--- src/rtl/hazard_ctrl_pkg.sv ---
// Shared definitions for the pipeline hazard controller: register-address width,
// controller state encoding and the bundle of pipeline control strobes.
package hazard_ctrl_pkg;

    localparam int ADDR_WIDTH = 5;

    typedef enum logic [1:0] {
        ST_RUN      = 2'd0,
        ST_MEM_WAIT = 2'd1,
        ST_HALT     = 2'd2
    } state_e;

    typedef struct packed {
        logic pc_write;
        logic if_id_write;
        logic if_id_flush;
        logic id_ex_write;
        logic id_ex_flush;
        logic ex_mem_stall;
    } ctrl_t;

    function automatic ctrl_t ctrl_run();
        return '{pc_write: 1'b1, if_id_write: 1'b1, if_id_flush: 1'b0,
                 id_ex_write: 1'b1, id_ex_flush: 1'b0, ex_mem_stall: 1'b0};
    endfunction

    // Whole pipeline held in place; used for data-memory wait and for halt.
    function automatic ctrl_t ctrl_freeze();
        return '{pc_write: 1'b0, if_id_write: 1'b0, if_id_flush: 1'b0,
                 id_ex_write: 1'b0, id_ex_flush: 1'b0, ex_mem_stall: 1'b1};
    endfunction

    function automatic ctrl_t ctrl_redirect();
        return '{pc_write: 1'b1, if_id_write: 1'b1, if_id_flush: 1'b1,
                 id_ex_write: 1'b1, id_ex_flush: 1'b1, ex_mem_stall: 1'b0};
    endfunction

    // Hold PC and IF/ID, load a bubble into ID/EX.
    function automatic ctrl_t ctrl_load_use();
        return '{pc_write: 1'b0, if_id_write: 1'b0, if_id_flush: 1'b0,
                 id_ex_write: 1'b1, id_ex_flush: 1'b1, ex_mem_stall: 1'b0};
    endfunction

endpackage

--- src/rtl/hazard_ctrl_detect.sv ---
// Combinational load-use detector: a load in EX whose destination is read by
// the instruction in ID.
module hazard_detect
    import hazard_ctrl_pkg::*;
(
    input  logic [ADDR_WIDTH-1:0] id_rs1_addr_i,
    input  logic [ADDR_WIDTH-1:0] id_rs2_addr_i,
    input  logic                  id_rs1_used_i,
    input  logic                  id_rs2_used_i,
    input  logic                  ex_mem_r_i,
    input  logic [ADDR_WIDTH-1:0] ex_rd_addr_i,
    output logic                  load_use_o
);

    logic rs1_hit;
    logic rs2_hit;

    assign rs1_hit = id_rs1_used_i && (id_rs1_addr_i == ex_rd_addr_i);
    assign rs2_hit = id_rs2_used_i && (id_rs2_addr_i == ex_rd_addr_i);

    // x0 is hard-wired zero, so a load targeting it never creates a dependency.
    assign load_use_o = ex_mem_r_i && (ex_rd_addr_i != '0) && (rs1_hit || rs2_hit);

endmodule

--- src/rtl/hazard_ctrl.sv ---
// Pipeline hazard controller: load-use bubbles, redirect flushes, data-memory
// wait freezing with timeout halt, and a saturating stall counter.
module hazard_ctrl
    import hazard_ctrl_pkg::*;
#(
    parameter int MEM_TIMEOUT = 255,
    parameter int CNT_WIDTH   = 16
) (
    input  logic                  clk,
    input  logic                  rst,
    input  logic [ADDR_WIDTH-1:0] ID_Rs1_Addr,
    input  logic [ADDR_WIDTH-1:0] ID_Rs2_Addr,
    input  logic                  ID_Rs1_Used,
    input  logic                  ID_Rs2_Used,
    input  logic                  EX_Mem_r,
    input  logic [ADDR_WIDTH-1:0] EX_Rd_Addr,
    input  logic                  EX_Redirect,
    input  logic                  MEM_Req,
    input  logic                  MEM_Ready,
    output logic                  PC_Write,
    output logic                  IF_ID_Write,
    output logic                  IF_ID_Flush,
    output logic                  ID_EX_Write,
    output logic                  ID_EX_Flush,
    output logic                  EX_MEM_Stall,
    output logic                  Halted,
    output logic [CNT_WIDTH-1:0]  Stall_Cnt
);

    localparam int                WAIT_W    = (MEM_TIMEOUT < 2) ? 1 : $clog2(MEM_TIMEOUT + 1);
    localparam logic [WAIT_W-1:0] WAIT_LAST = WAIT_W'(MEM_TIMEOUT - 1);

    state_e               state_q, state_d;
    logic [WAIT_W-1:0]    wait_q, wait_d;
    logic [CNT_WIDTH-1:0] stall_cnt_q, stall_cnt_d;
    ctrl_t                ctrl;
    logic                 load_use;
    logic                 mem_wait;

    hazard_detect u_detect (
        .id_rs1_addr_i (ID_Rs1_Addr),
        .id_rs2_addr_i (ID_Rs2_Addr),
        .id_rs1_used_i (ID_Rs1_Used),
        .id_rs2_used_i (ID_Rs2_Used),
        .ex_mem_r_i    (EX_Mem_r),
        .ex_rd_addr_i  (EX_Rd_Addr),
        .load_use_o    (load_use)
    );

    assign mem_wait = MEM_Req && !MEM_Ready;

    // NOTE: every signal written here gets a default first, so no path leaves
    // a value unassigned and no latch is inferred.
    always_comb begin
        ctrl    = ctrl_run();
        state_d = state_q;
        wait_d  = '0;
        case (state_q)
            ST_HALT: ctrl = ctrl_freeze();
            default: begin
                if (mem_wait) begin
                    // A redirect seen now stays on EX_Redirect because EX is frozen.
                    ctrl    = ctrl_freeze();
                    wait_d  = wait_q + 1'b1;
                    state_d = (wait_q == WAIT_LAST) ? ST_HALT : ST_MEM_WAIT;
                end else begin
                    state_d = ST_RUN;
                    if (EX_Redirect) begin
                        ctrl = ctrl_redirect();
                    end else if (load_use) begin
                        ctrl = ctrl_load_use();
                    end
                end
            end
        endcase
        if (rst) begin
            ctrl = ctrl_run();
        end

        stall_cnt_d = stall_cnt_q;
        if (!ctrl.pc_write && (stall_cnt_q != '1)) begin
            stall_cnt_d = stall_cnt_q + 1'b1;
        end
    end

    // NOTE: sequential state uses non-blocking assignments so every flop samples
    // the pre-edge values regardless of statement order.
    always_ff @(posedge clk or posedge rst) begin
        if (rst) begin
            state_q     <= ST_RUN;
            wait_q      <= '0;
            stall_cnt_q <= '0;
        end else begin
            state_q     <= state_d;
            wait_q      <= wait_d;
            stall_cnt_q <= stall_cnt_d;
        end
    end

    assign PC_Write     = ctrl.pc_write;
    assign IF_ID_Write  = ctrl.if_id_write;
    assign IF_ID_Flush  = ctrl.if_id_flush;
    assign ID_EX_Write  = ctrl.id_ex_write;
    assign ID_EX_Flush  = ctrl.id_ex_flush;
    assign EX_MEM_Stall = ctrl.ex_mem_stall;
    assign Halted       = (state_q == ST_HALT);
    assign Stall_Cnt    = stall_cnt_q;

endmodule

--- config.mk ---
export PLATFORM = ihp-sg13g2
export DESIGN_NAME = hazard_ctrl
export DESIGN_NICKNAME = d
export VERILOG_FILES = /design/src/rtl/hazard_ctrl_pkg.sv /design/src/rtl/hazard_ctrl_detect.sv /design/src/rtl/hazard_ctrl.sv
export SDC_FILE = /design/constraint.sdc
export NUM_CORES = 1
export LEC_CHECK = 0
export BUFFER_PORTS_ARGS = -buffer_cell sg13g2_buf_2
export CORE_MARGIN = 18
export CORE_UTILIZATION = 30
export DETAILED_ROUTE_END_ITERATION = 10
export HOLD_SLACK_MARGIN = 0.06
export PLACE_DENSITY = 0.51
export SLEW_MARGIN = 40
export SYNTH_ARGS = -nofsm -noshare
export SYNTH_HDL_FRONTEND = slang
export SYNTH_SLANG_ARGS = --single-unit
export TNS_END_PERCENT = 30
--- constraint.sdc ---
create_clock -name clk -period 2.5 [get_ports clk]
set_input_delay 0.375 -clock clk [delete_from_list [all_inputs] [get_ports clk]]
set_output_delay 0.375 -clock clk [all_outputs]
set_load 0.01 [all_outputs]
==> metrics.cfg, run 1 <==
[outcome]
outcome = finished clean

[synth]
leading_cell_types_by_count_after_synthesis = 26 x dfrbpq_1, 16 x xnor2_1, 14 x nand4_1
post-synth-top-count-cell = dfrbpq_1
yosys_reg_bits = 26
syn_nets = 161
synth_largest_area_cell = dfrbpq_1
synth_top_area_share_pct = 50.6
post_synth.cell_area_avg_sq_um = 18.2
netlist_instances = 138
yosysSeqAreaShare_pct = 50.6
synth.lib_cells_used.distinct = 29
synthTopCellsByArea = dfrbpq_1 51%, xnor2_1 9.2%, xor2_1 7.5%, nand4_1 6.1%, and2_1 3.2%
most_used_flip_flop_cell_after_synthesis = dfrbpq_1
synthesis.area_sq_um = 2520
yosys_warnings = 1

[final_layout]
filler_cell_count = 507
multiInputGateArea_sq_um = 1150
area.sequential_sq_um = 1270
layout-area-overhead-vs-synth_pct = 19.4
postLayoutCellArea_sq_um = 3000
final_nets = 216
instances_no_fill = 193
diodes = 0
post_route_cells_drive_above_1_share_pct = 29.0

[worst_setup_path]
critical_path.startpoint_type = primary input
cp_data_arrival_time_ns = 1.35
crit_path_max_fanout = 8
timing.critical_path.buf_inv = 4
cell_depth_of_the_worst_flop_to_flop_path = 6
worst_r2r_startpoint = Stall_Cnt[7]
critPathRequiredTime_ns = 2.12
critical-path-slowest-cell = nor4_1
r2r-end = Stall_Cnt[0]
crit_path_start = EX_Rd_Addr[0]
critical_path_class = in2out
critical-path-max-stage-delay_ns = 0.18
setup_slack_of_the_worst_register_to_register_path_ns = 1.06
setup.worst_path.end_class = output pin
critPathTopFamily = buffers and inverters
path_cells = buf_2, xor2_1, nor4_1, a22oi_1, o21ai_1, buf_1, inv_1, buf_2
cp.depth = 8
crit_path_frequent_cell = buf_2

[place]
hpwlAfterDp_mm = 3.94
post_dp_cell_area_sq_um = 2920
dp_cells = 186
routabilityCongestion = 0.642
place.port_buffers = 45

[power_and_ir_drop]
power_density_nw_per_um2 = 317
p_total_mw = 0.953
swShare_pct = 19.2
power.leakage_nw = 322
power.switching_mw = 0.183
relative_contribution_of_the_clock_network_to_total_power_pct = 17.7
ir_drop_v = 0.00105
cell_internal_pwr_mw = 0.770
sequentialPowerShare_pct = 68.5
share_comb_of_total_power_pct = 13.8

[route]
routed_wl_mm = 4.89
postRouteAntennaNets = 0
detail_route.vias_per_cell = 5.75
drt_pass1_iterations = 3
detail_route.wirelength.metal2_mm = 2.44
vias = 1109
detailed_router_s_first_iteration_violation_count = 32
metal3_wirelength_mm = 2.44
wl_per_cell_microns = 25.3
wl_metal4_microns = 5
drc = 0

[floorplanning]
die_area_sq_um = 16300
placementRows = 23
num_tap_cells = 0
core_region_area_sq_um = 7930
die_y_microns = 128
start_util_pct = 31.7
die-width_microns = 128
ioPinCount = 46

[clock_network]
insertion_delay_ns = 0.20
clock_tree_from_tritoncts = done
postCtsResizedCells = 0
cts_post_setup_buffers_inserted = 0
clock_sink_count = 26
clk_transition_reported_paths_ns = 0.05
clock_tree_buffer_depth = 2
cts_hold_buffers = 0
cts-buffers-inserted = 5
cts.htree.levels = 2
cts_root_buffer = buf_4

[timing]
worst_slew_pin_slew_ns = 0.356
finalSetupTns_ns = 0
fanout_violations = 0
final-max-slew-violation-count = 0
clock_skew_ns = 0.00527
timing.slew.headroom_pct = 85.8
finalHoldViolations = 0
layout_worst_path_cycle_share_pct = 68.8
timing.fmax_mhz = 581
setup-violations-final = 0
final.min_clock_period_ns = 1.72
setup_repair_after_global_routing_missed_its_margin = false

[global_route]
grt_antenna_before_repair = 0
grt-ovfl-total = 0
vias_in_the_first_global_route = 1213
grt_usage_pct = 4.32
first_pass_grt_wire_length_mm = 7.63
largest_net_degree_at_the_start_of_global_routing = 9

[min_path]
min-delay-start = Stall_Cnt[6]
cell_depth_of_the_worst_hold_path = 1
worst_hold_path_type = reg2reg
min_delay_worst_endpoint = Stall_Cnt[6]

[run]
cap_viol_max_count = 0

final cells by class:
cell class	instances	share of cell area [%]
clock buffers	5	2.42
clock inverters	2	0.362
inverters	7	1.27
multi-input cells	101	38.3
flip-flops and latches	26	42.4
repair buffers	52	15.3
worst reg2reg max path, stage by stage (launching register included):
cell      delay (ns)
dfrbpq_1        0.23
and3_1          0.14
and2_2          0.13
nand4_1         0.33
nand2b_2        0.27
a221oi_1        0.17
a21oi_1         0.05
metrics by stage:
| stage | worst slack [ns] | utilization (%) | hold slack, ns |
|---|---|---|---|
| final | 0.779 | 37.9 | 0.293 |
| after global placement | 0.838 | 36.8 | 0.281 |
| after global routing | 0.656 | 37.9 | 0.317 |
| after detailed placement | 0.769 | 36.8 | 0.282 |
| after CTS | 0.771 | 37.9 | 0.298 |
| after floorplan | 0.960 | - | 0.284 |
logic make-up (layout without fill, tap and decap cells):
group	after synthesis	in the layout	synth area share (%)
AOI/OAI and AO/OA	9	9	3.75
DFF	26	26	50.6
xor gates and xnor gates	29	29	16.7
and+or+nand+nor	61	61	23.8
buffers and inverters	11	66	3.68
muxes	2	2	1.44
power groups by stage:
| stage | registers (mW) | logic, mW | clock network (mW) |
|---|---|---|---|
| detailed placement | 0.662 | 0.134 | 0 |
| floorplan | 0.666 | 0.0580 | 0 |
| global placement | 0.660 | 0.131 | 0 |
| CTS | 0.653 | 0.135 | 0.175 |
| finish | 0.653 | 0.132 | 0.168 |
| global route | 0.658 | 0.145 | 0.193 |
placed cells by master (no fill, tap or decap), types with 2 or more instances in the layout:
| cell type | count |
|---|---|
| mux2_1 | 2 |
| nor4_1 | 2 |
| nand2b_2 | 3 |
| buf_4 | 5 |
| inv_1 | 9 |
| nand2b_1 | 2 |
| buf_1 | 7 |
| o21ai_1 | 5 |
| buf_2 | 45 |
| xnor2_1 | 16 |
| and3_1 | 3 |
| and2_1 | 9 |
| nand3_1 | 5 |
| nor2_1 | 11 |
| nor2b_1 | 2 |
| nand4_1 | 14 |
| nor3_1 | 2 |
| xor2_1 | 13 |
| dfrbpq_1 | 26 |
| nand2_1 | 4 |
worst max path at each step:
stage                    end  slack [ns]
floorplan           PC_Write        0.96
global placement    PC_Write        0.84
detailed placement  PC_Write        0.77
CTS                 PC_Write        0.77
global route        PC_Write        0.66
finish              PC_Write        0.78
sequential cells by signal, indices dropped and copies added, names as in the netlist:
register,flops
Stall_Cnt,16
state_q,2
wait_q,8
layer usage:
layer / global-route usage [%] / vias to the layer above / part of all wire, %
Metal2: 10.3 / 503 / 50
Metal4: 0 / 0 / 0.10
Metal3: 7.33 / 2 / 50
Metal1: - / 604 / -
Metal5: 0 / - / 0
No activity file was read; power rests on OpenSTA's default activity.
==> inputs of run 2 (changes only) <==
--- a/config.mk
+++ b/config.mk
@@ -10,7 +10,7 @@
 export CORE_UTILIZATION = 30
 export DETAILED_ROUTE_END_ITERATION = 10
 export HOLD_SLACK_MARGIN = 0.06
-export PLACE_DENSITY = 0.51
+export PLACE_DENSITY = 0.53
 export SLEW_MARGIN = 40
 export SYNTH_ARGS = -nofsm -noshare
 export SYNTH_HDL_FRONTEND = slang
==> constraint.sdc (replaced) <==
create_clock -name clk -period 1.4 [get_ports clk]
set_input_delay 0.21 -clock clk [delete_from_list [all_inputs] [get_ports clk]]
set_output_delay 0.21 -clock clk [all_outputs]
set_load 0.01 [all_outputs]
==> run 2 against run 1 <==
Against the previous run: first-iteration DRC count up 72%; register-to-register slack worse by 0.90 ns; utilization increased by 1.4 points; flip-flop and latch count unchanged; non-clock buffer count is 8 higher.
==> metrics.cfg, run 2 (same netlist as run 1, synthesis figures left out) <==
[timing]
fanout_violations = 0  ; unchanged
final.min_clock_period_ns = 1.33
timing.slew.headroom_pct = 91.0  ; was 85.8%
worst_slew_pin_slew_ns = 0.226  ; was 0.356 ns
final-max-slew-violation-count = 0  ; unchanged
post_route_worst_setup_slack_ns = 0.0681  ; was 0.779 ns
finalHoldViolations = 0  ; unchanged
timing.fmax_mhz = 751
clock_skew_ns = 0.00532  ; was 0.00527 ns
hold_slack_ns = 0.222  ; was 0.293 ns
setup_repair_after_global_routing_missed_its_margin = false  ; unchanged
layout_worst_path_cycle_share_pct = 95.1
setup-violations-final = 0  ; unchanged

[worst_setup_path]
critPathTopFamily = buffers and inverters  ; unchanged
cell_depth_of_the_worst_flop_to_flop_path = 9  ; was 6
cp.depth = 10  ; was 8
critical_path.startpoint_type = primary input  ; unchanged
r2r-end = Stall_Cnt[10]  ; was Stall_Cnt[0]
worst_r2r_startpoint = state_q[0]  ; was Stall_Cnt[7]
path_cells = buf_2, buf_1, or4_1, o21ai_1, nand2b_1, o21ai_1, buf_8, buf_1, inv_1, buf_2  ; was buf_2, xor2_1, nor4_1, a22oi_1, o21ai_1, buf_1, inv_1, buf_2
setup.worst_path.end_class = output pin  ; unchanged
critical_path_class = in2out  ; unchanged
critical-path-slowest-cell = or4_1  ; was nor4_1
cp_data_arrival_time_ns = 1.12  ; was 1.35 ns
critPathRequiredTime_ns = 1.19  ; was 2.12 ns
setup_slack_of_the_worst_register_to_register_path_ns = 0.16  ; was 1.06 ns
crit_path_max_fanout = 6  ; was 8
crit_path_start = EX_Rd_Addr[0]  ; unchanged
critical-path-max-stage-delay_ns = 0.17  ; was 0.18 ns
endpoint = IF_ID_Write  ; was PC_Write
timing.critical_path.buf_inv = 6  ; was 4

[route]
detail_route.wirelength.metal2_mm = 2.63  ; was 2.44 mm
routed_wl_mm = 4.93  ; was 4.89 mm
postRouteAntennaNets = 0  ; unchanged
drc = 0  ; unchanged
wl_metal4_microns = 37  ; was 5 microns
vias = 1167  ; was 1,109
detailed_router_s_first_iteration_violation_count = 55  ; was 32
drt_pass1_iterations = 4  ; was 3
detail_route.vias_per_cell = 5.81  ; was 5.75
wl_per_cell_microns = 24.5  ; was 25.3 microns
metal3_wirelength_mm = 2.26  ; was 2.44 mm

[final_layout]
final_util_pct = 39.3  ; was 37.9%
layout-area-overhead-vs-synth_pct = 23.9  ; was 19.4%
layout_commonest_cell = buf_2  ; unchanged
multiInputGateArea_sq_um = 1170  ; was 1150 sq um
area.sequential_sq_um = 1270  ; unchanged
largest_reg_flops = 16  ; unchanged
diodes = 0  ; unchanged
commonest_non_fill_non_tap_cells_in_the_layout = 45 x buf_2, 26 x dfrbpq_1, 16 x xnor2_1  ; unchanged
post_route_cells_drive_above_1_share_pct = 29.9  ; was 29.0%
final_nets = 224  ; was 216
filler_cell_count = 506  ; was 507

[global_route]
largest_net_degree_at_the_start_of_global_routing = 9  ; unchanged
first_pass_grt_wire_length_mm = 7.78  ; was 7.63 mm
grt-ovfl-total = 0  ; unchanged
vias_in_the_first_global_route = 1255  ; was 1,213
grt_usage_pct = 4.38  ; was 4.32%
grt_antenna_before_repair = 0  ; unchanged

[clock_network]
cts-buffers-inserted = 5  ; unchanged
cts_root_buffer = buf_4  ; unchanged
clk_transition_reported_paths_ns = 0.05  ; about the same
clock_tree_buffer_depth = 2  ; unchanged
insertion_delay_ns = 0.20  ; about the same
cts_hold_buffers = 0  ; unchanged
cts.htree.levels = 2  ; unchanged
clock_sink_count = 26  ; unchanged
clock_tree_from_tritoncts = done  ; unchanged

[power_and_ir_drop]
ir_drop_v = 0.00245  ; was 0.00105 V
power_density_nw_per_um2 = 549  ; was 317 nW/um^2
share_comb_of_total_power_pct = 14.8  ; was 13.8%
relative_contribution_of_the_clock_network_to_total_power_pct = 17.3  ; was 17.7%
power.switching_mw = 0.327  ; was 0.183 mW
p_total_mw = 1.71  ; was 0.953 mW
cell_internal_pwr_mw = 1.38  ; was 0.770 mW
sequentialPowerShare_pct = 67.9  ; was 68.5%
swShare_pct = 19.1  ; was 19.2%
power.leakage_nw = 314  ; was 322 nW

[floorplanning]
start_util_pct = 31.7  ; unchanged
die_y_microns = 128  ; unchanged
die_area_sq_um = 16300  ; unchanged
num_tap_cells = 0  ; unchanged
core_region_area_sq_um = 7930  ; unchanged
die-width_microns = 128  ; unchanged
placementRows = 23  ; unchanged
ioPinCount = 46  ; unchanged

[place]
place.port_buffers = 45  ; unchanged
detailedPlace.worstSlack_ns = -0.0193  ; was 0.769 ns
routabilityCongestion = 0.586  ; was 0.642
hpwlAfterDp_mm = 4.04  ; was 3.94 mm

[run]
cap_viol_max_count = 0  ; unchanged

[min_path]
worst_hold_path_type = in2reg  ; was reg2reg
min-delay-start = MEM_Req  ; was Stall_Cnt[6]

[outcome]
outcome = finished clean  ; unchanged

-- run 2: cell types whose count changed in the layout (fill, tap and decap cells not counted) --
cell,before,now
buf_1,7,13
buf_8,0,2
nor4_2,0,2
nor4_1,2,0
-- run 2: metrics by stage --
stage,instances,setup TNS (ns),area (sq um)
after global routing,201,0,3120
after detailed placement,192,-0.0409,3000
after floorplan,138,0,2520
final,201,0,3120
after CTS,199,0,3080
after global placement,192,-0.00869,3000
-- run 2: power by group through the flow --
stage / logic (mW) / registers (mW) / clock network, mW
final: 0.254 / 1.16 / 0.296
after global routing: 0.284 / 1.17 / 0.330
after CTS: 0.256 / 1.16 / 0.306
after detailed placement: 0.254 / 1.18 / 0
after global placement: 0.249 / 1.17 / 0
after floorplan: 0.104 / 1.19 / 0
-- run 2: layout make-up --
class	count	area share (%)
Clock buffer	5	2.33
Clock inverter	2	0.349
Inverter	7	1.22
Multi-Input combinational cell	101	37.6
Sequential cell	26	40.9
Timing Repair Buffer	60	17.6
-- run 2: repair_timing --
item                                   4_1_cts  5_1_grt
resized for setup                            0        2
setup endpoints to repair                    0        3
setup buffers                                0        2
endpoints found under the hold margin        0        0
-- run 2: how the worst min path moves through the flow --
| stage | depth (start not counted) | endpoint |
|---|---|---|
| after global routing | 3 | state_q[1] |
| after global placement | 1 | Stall_Cnt[9] |
| final | 3 | state_q[1] |
| after detailed placement | 1 | Stall_Cnt[10] |
| after floorplan | 2 | state_q[1] |
| after CTS | 3 | state_q[1] |
-- run 2: routing by layer --
metal   track usage (%)  vias up  part of all wire, %
Metal5                0        -                    0
Metal2             10.8      535                   53
Metal4                0        0                 0.75
Metal1                -      622                    -
Metal3             7.15       10                   46
-- run 2: worst min-delay path, stage by stage --
cell	delay (ns)
buf_2	0.06
nand2b_2	0.05
o21ai_1	0.06
==> inputs of run 3 (changes only) <==
--- a/config.mk
+++ b/config.mk
@@ -7,10 +7,10 @@
 export LEC_CHECK = 0
 export BUFFER_PORTS_ARGS = -buffer_cell sg13g2_buf_2
 export CORE_MARGIN = 18
-export CORE_UTILIZATION = 30
+export CORE_UTILIZATION = 25
 export DETAILED_ROUTE_END_ITERATION = 10
 export HOLD_SLACK_MARGIN = 0.06
-export PLACE_DENSITY = 0.53
+export PLACE_DENSITY = 0.46
 export SLEW_MARGIN = 40
 export SYNTH_ARGS = -nofsm -noshare
 export SYNTH_HDL_FRONTEND = slang
==> run 3 against run 2 <==
Against the previous run: combinational power hardly changed; sequential share of layout area is 0.19 points higher; clock power hardly changed; worst hold slack worse by 0.0055 ns; power is 0.36% lower.
==> metrics.cfg, run 3 (same netlist as run 1, synthesis figures left out) <==
[final_layout]
diodes = 0  ; unchanged
layout_commonest_cell = buf_2  ; unchanged
post_route_cells_drive_above_1_share_pct = 31.2  ; was 29.9%
largest_reg_flops = 16  ; unchanged
filler_cell_count = 667  ; was 506
layout-area-overhead-vs-synth_pct = 23.3  ; was 23.9%
final_util_pct = 31.6  ; was 39.3%
commonest_non_fill_non_tap_cells_in_the_layout = 46 x buf_2, 26 x dfrbpq_1, 16 x xnor2_1  ; was 45 x buf_2, 26 x dfrbpq_1, 16 x xnor2_1
final_nets = 222  ; was 224
instances_no_fill = 199  ; was 201

[min_path]
cell_depth_of_the_worst_hold_path = 3  ; unchanged
worst_hold_path_type = in2reg  ; unchanged
min-delay-start = MEM_Req  ; unchanged

[route]
wl_metal4_microns = 0  ; was 37 microns
detailed_router_s_first_iteration_violation_count = 31  ; was 55
routed_wl_mm = 4.73  ; was 4.93 mm
detail_route.vias_per_cell = 5.36  ; was 5.81
metal3_wirelength_mm = 2.37  ; was 2.26 mm
drt_pass1_iterations = 3  ; was 4
detail_route.wirelength.metal2_mm = 2.36  ; was 2.63 mm
drc = 0  ; unchanged
vias = 1067  ; was 1,167
wl_per_cell_microns = 23.8  ; was 24.5 microns
postRouteAntennaNets = 0  ; unchanged

[worst_setup_path]
cp_data_arrival_time_ns = 1.09  ; was 1.12 ns
crit_path_start = EX_Rd_Addr[1]  ; was EX_Rd_Addr[0]
cell_depth_of_the_worst_flop_to_flop_path = 6  ; was 9
crit_path_max_fanout = 8  ; was 6
critical_path.startpoint_type = primary input  ; unchanged
setup.worst_path.end_class = output pin  ; unchanged
critPathRequiredTime_ns = 1.19  ; about the same
critical_path_class = in2out  ; unchanged
worst_r2r_startpoint = Stall_Cnt[2]  ; was state_q[0]

[place]
hpwlAfterDp_mm = 3.75  ; was 4.04 mm
routabilityCongestion = 0.574  ; was 0.586
dp_cells = 191  ; was 192
place.port_buffers = 45  ; unchanged

[timing]
clock_skew_ns = 0.00313  ; was 0.00532 ns
fanout_violations = 0  ; unchanged
final-max-slew-violation-count = 0  ; unchanged
layout_worst_path_cycle_share_pct = 92.7  ; was 95.1%
worst_slew_pin_slew_ns = 0.229  ; was 0.226 ns
setup-violations-final = 0  ; unchanged
timing.fmax_mhz = 771  ; was 751 MHz
final.min_clock_period_ns = 1.30  ; was 1.33 ns
timing.slew.headroom_pct = 90.9  ; was 91.0%
finalHoldViolations = 0  ; unchanged

[power_and_ir_drop]
power_density_nw_per_um2 = 550  ; was 549 nW/um^2
share_comb_of_total_power_pct = 14.9  ; was 14.8%
power.leakage_nw = 429  ; was 314 nW
power.switching_mw = 0.319  ; was 0.327 mW
cell_internal_pwr_mw = 1.39  ; was 1.38 mW
sequentialPowerShare_pct = 67.8  ; was 67.9%
ir_drop_v = 0.00682  ; was 0.00245 V
relative_contribution_of_the_clock_network_to_total_power_pct = 17.3  ; about the same
swShare_pct = 18.7  ; was 19.1%

[global_route]
grt_antenna_before_repair = 0  ; unchanged
largest_net_degree_at_the_start_of_global_routing = 9  ; unchanged
grt-ovfl-total = 0  ; unchanged
grt_usage_pct = 3.71  ; was 4.38%
first_pass_grt_wire_length_mm = 7.64  ; was 7.78 mm
vias_in_the_first_global_route = 1259  ; was 1,255

[clock_network]
insertion_delay_ns = 0.19  ; was 0.20 ns
clk_transition_reported_paths_ns = 0.05  ; about the same
cts_root_buffer = buf_4  ; unchanged
clock_sink_count = 26  ; unchanged
cts_hold_buffers = 0  ; unchanged
clock_tree_from_tritoncts = done  ; unchanged
cts.htree.levels = 2  ; unchanged
clock_tree_buffer_depth = 2  ; unchanged
cts-buffers-inserted = 5  ; unchanged

[floorplanning]
placementRows = 26  ; was 23
die-width_microns = 136  ; was 128 microns
num_tap_cells = 0  ; unchanged
die_area_sq_um = 18600  ; was 16,300 sq um
ioPinCount = 46  ; unchanged
die_y_microns = 136  ; was 128 microns
core_region_area_sq_um = 9810  ; was 7930 sq um
start_util_pct = 25.6  ; was 31.7%

[outcome]
outcome = finished clean  ; unchanged

[run]
cap_viol_max_count = 0  ; unchanged

==> run 3: per-layer routing <==
| layer | share of wire, % | vias up | GRT usage, % |
|---|---|---|---|
| Metal4 | 0 | 0 | 0 |
| Metal5 | 0 | - | 0 |
| Metal1 | - | 613 | - |
| Metal3 | 50 | 0 | 6.98 |
| Metal2 | 50 | 454 | 7.95 |
==> run 3: path summary, 6_finish.rpt <==
check	slack, ns	end
setup / recovery	0.10	PC_Write
hold / removal	0.22	state_q[1]
setup reg to reg	0.19	Stall_Cnt[11]
hold reg to reg	0.29	Stall_Cnt[5]
max in group asynchronous	0.77	Stall_Cnt[5]
min in group asynchronous	0.33	Stall_Cnt[7]
==> run 3: cell type report <==
cell class | count | area [sq um] | share of cell area, %
timing repair buffer | 58 | 528 | 17.0
clock buffer | 5 | 72.6 | 2.34
multi-input combinational | 101 | 1180 | 38.0
clock inverter | 2 | 10.9 | 0.351
inverter | 7 | 38.1 | 1.23
sequential | 26 | 1270 | 41.1
==> run 3: what timing repair did <==
item                                    CTS  global route
setup buffers                             0             1
resized for setup                         1             3
pin swaps                                 0             2
endpoints found under the setup margin    2             3
==> run 3: critical path, stage by stage <==
cell and delay, ns:
buf_2 0.07, or4_1 0.21, o21ai_1 0.13, nand2b_1 0.10
o21ai_1 0.07, buf_2 0.08, buf_4 0.09, inv_1 0.04
buf_2 0.08
==> run 3: power by group through the flow <==
stage                     Combinational, mW  Clock (mW)  Sequential, mW
final                                 0.254       0.296            1.16
after global routing                  0.282       0.340            1.16
after CTS                             0.257       0.312            1.16
after detailed placement              0.256           0            1.17
after global placement                0.255           0            1.17
after floorplan                       0.104           0            1.19
==> run 3: metrics by stage <==
step	setup TNS [ns]	power, mW	hold WS, ns	setup WS, ns	instance area (sq um)
global placement	-0.00174	1.43	0.284	-0.00101	2980
global route	-0.00504	1.79	0.214	-0.00317	3100
finish	0	1.71	0.216	0.103	3100
floorplan	0	1.29	0.284	0.155	2520
CTS	0	1.73	0.209	0.0135	3070
detailed placement	-0.0999	1.43	0.283	-0.0341	2980
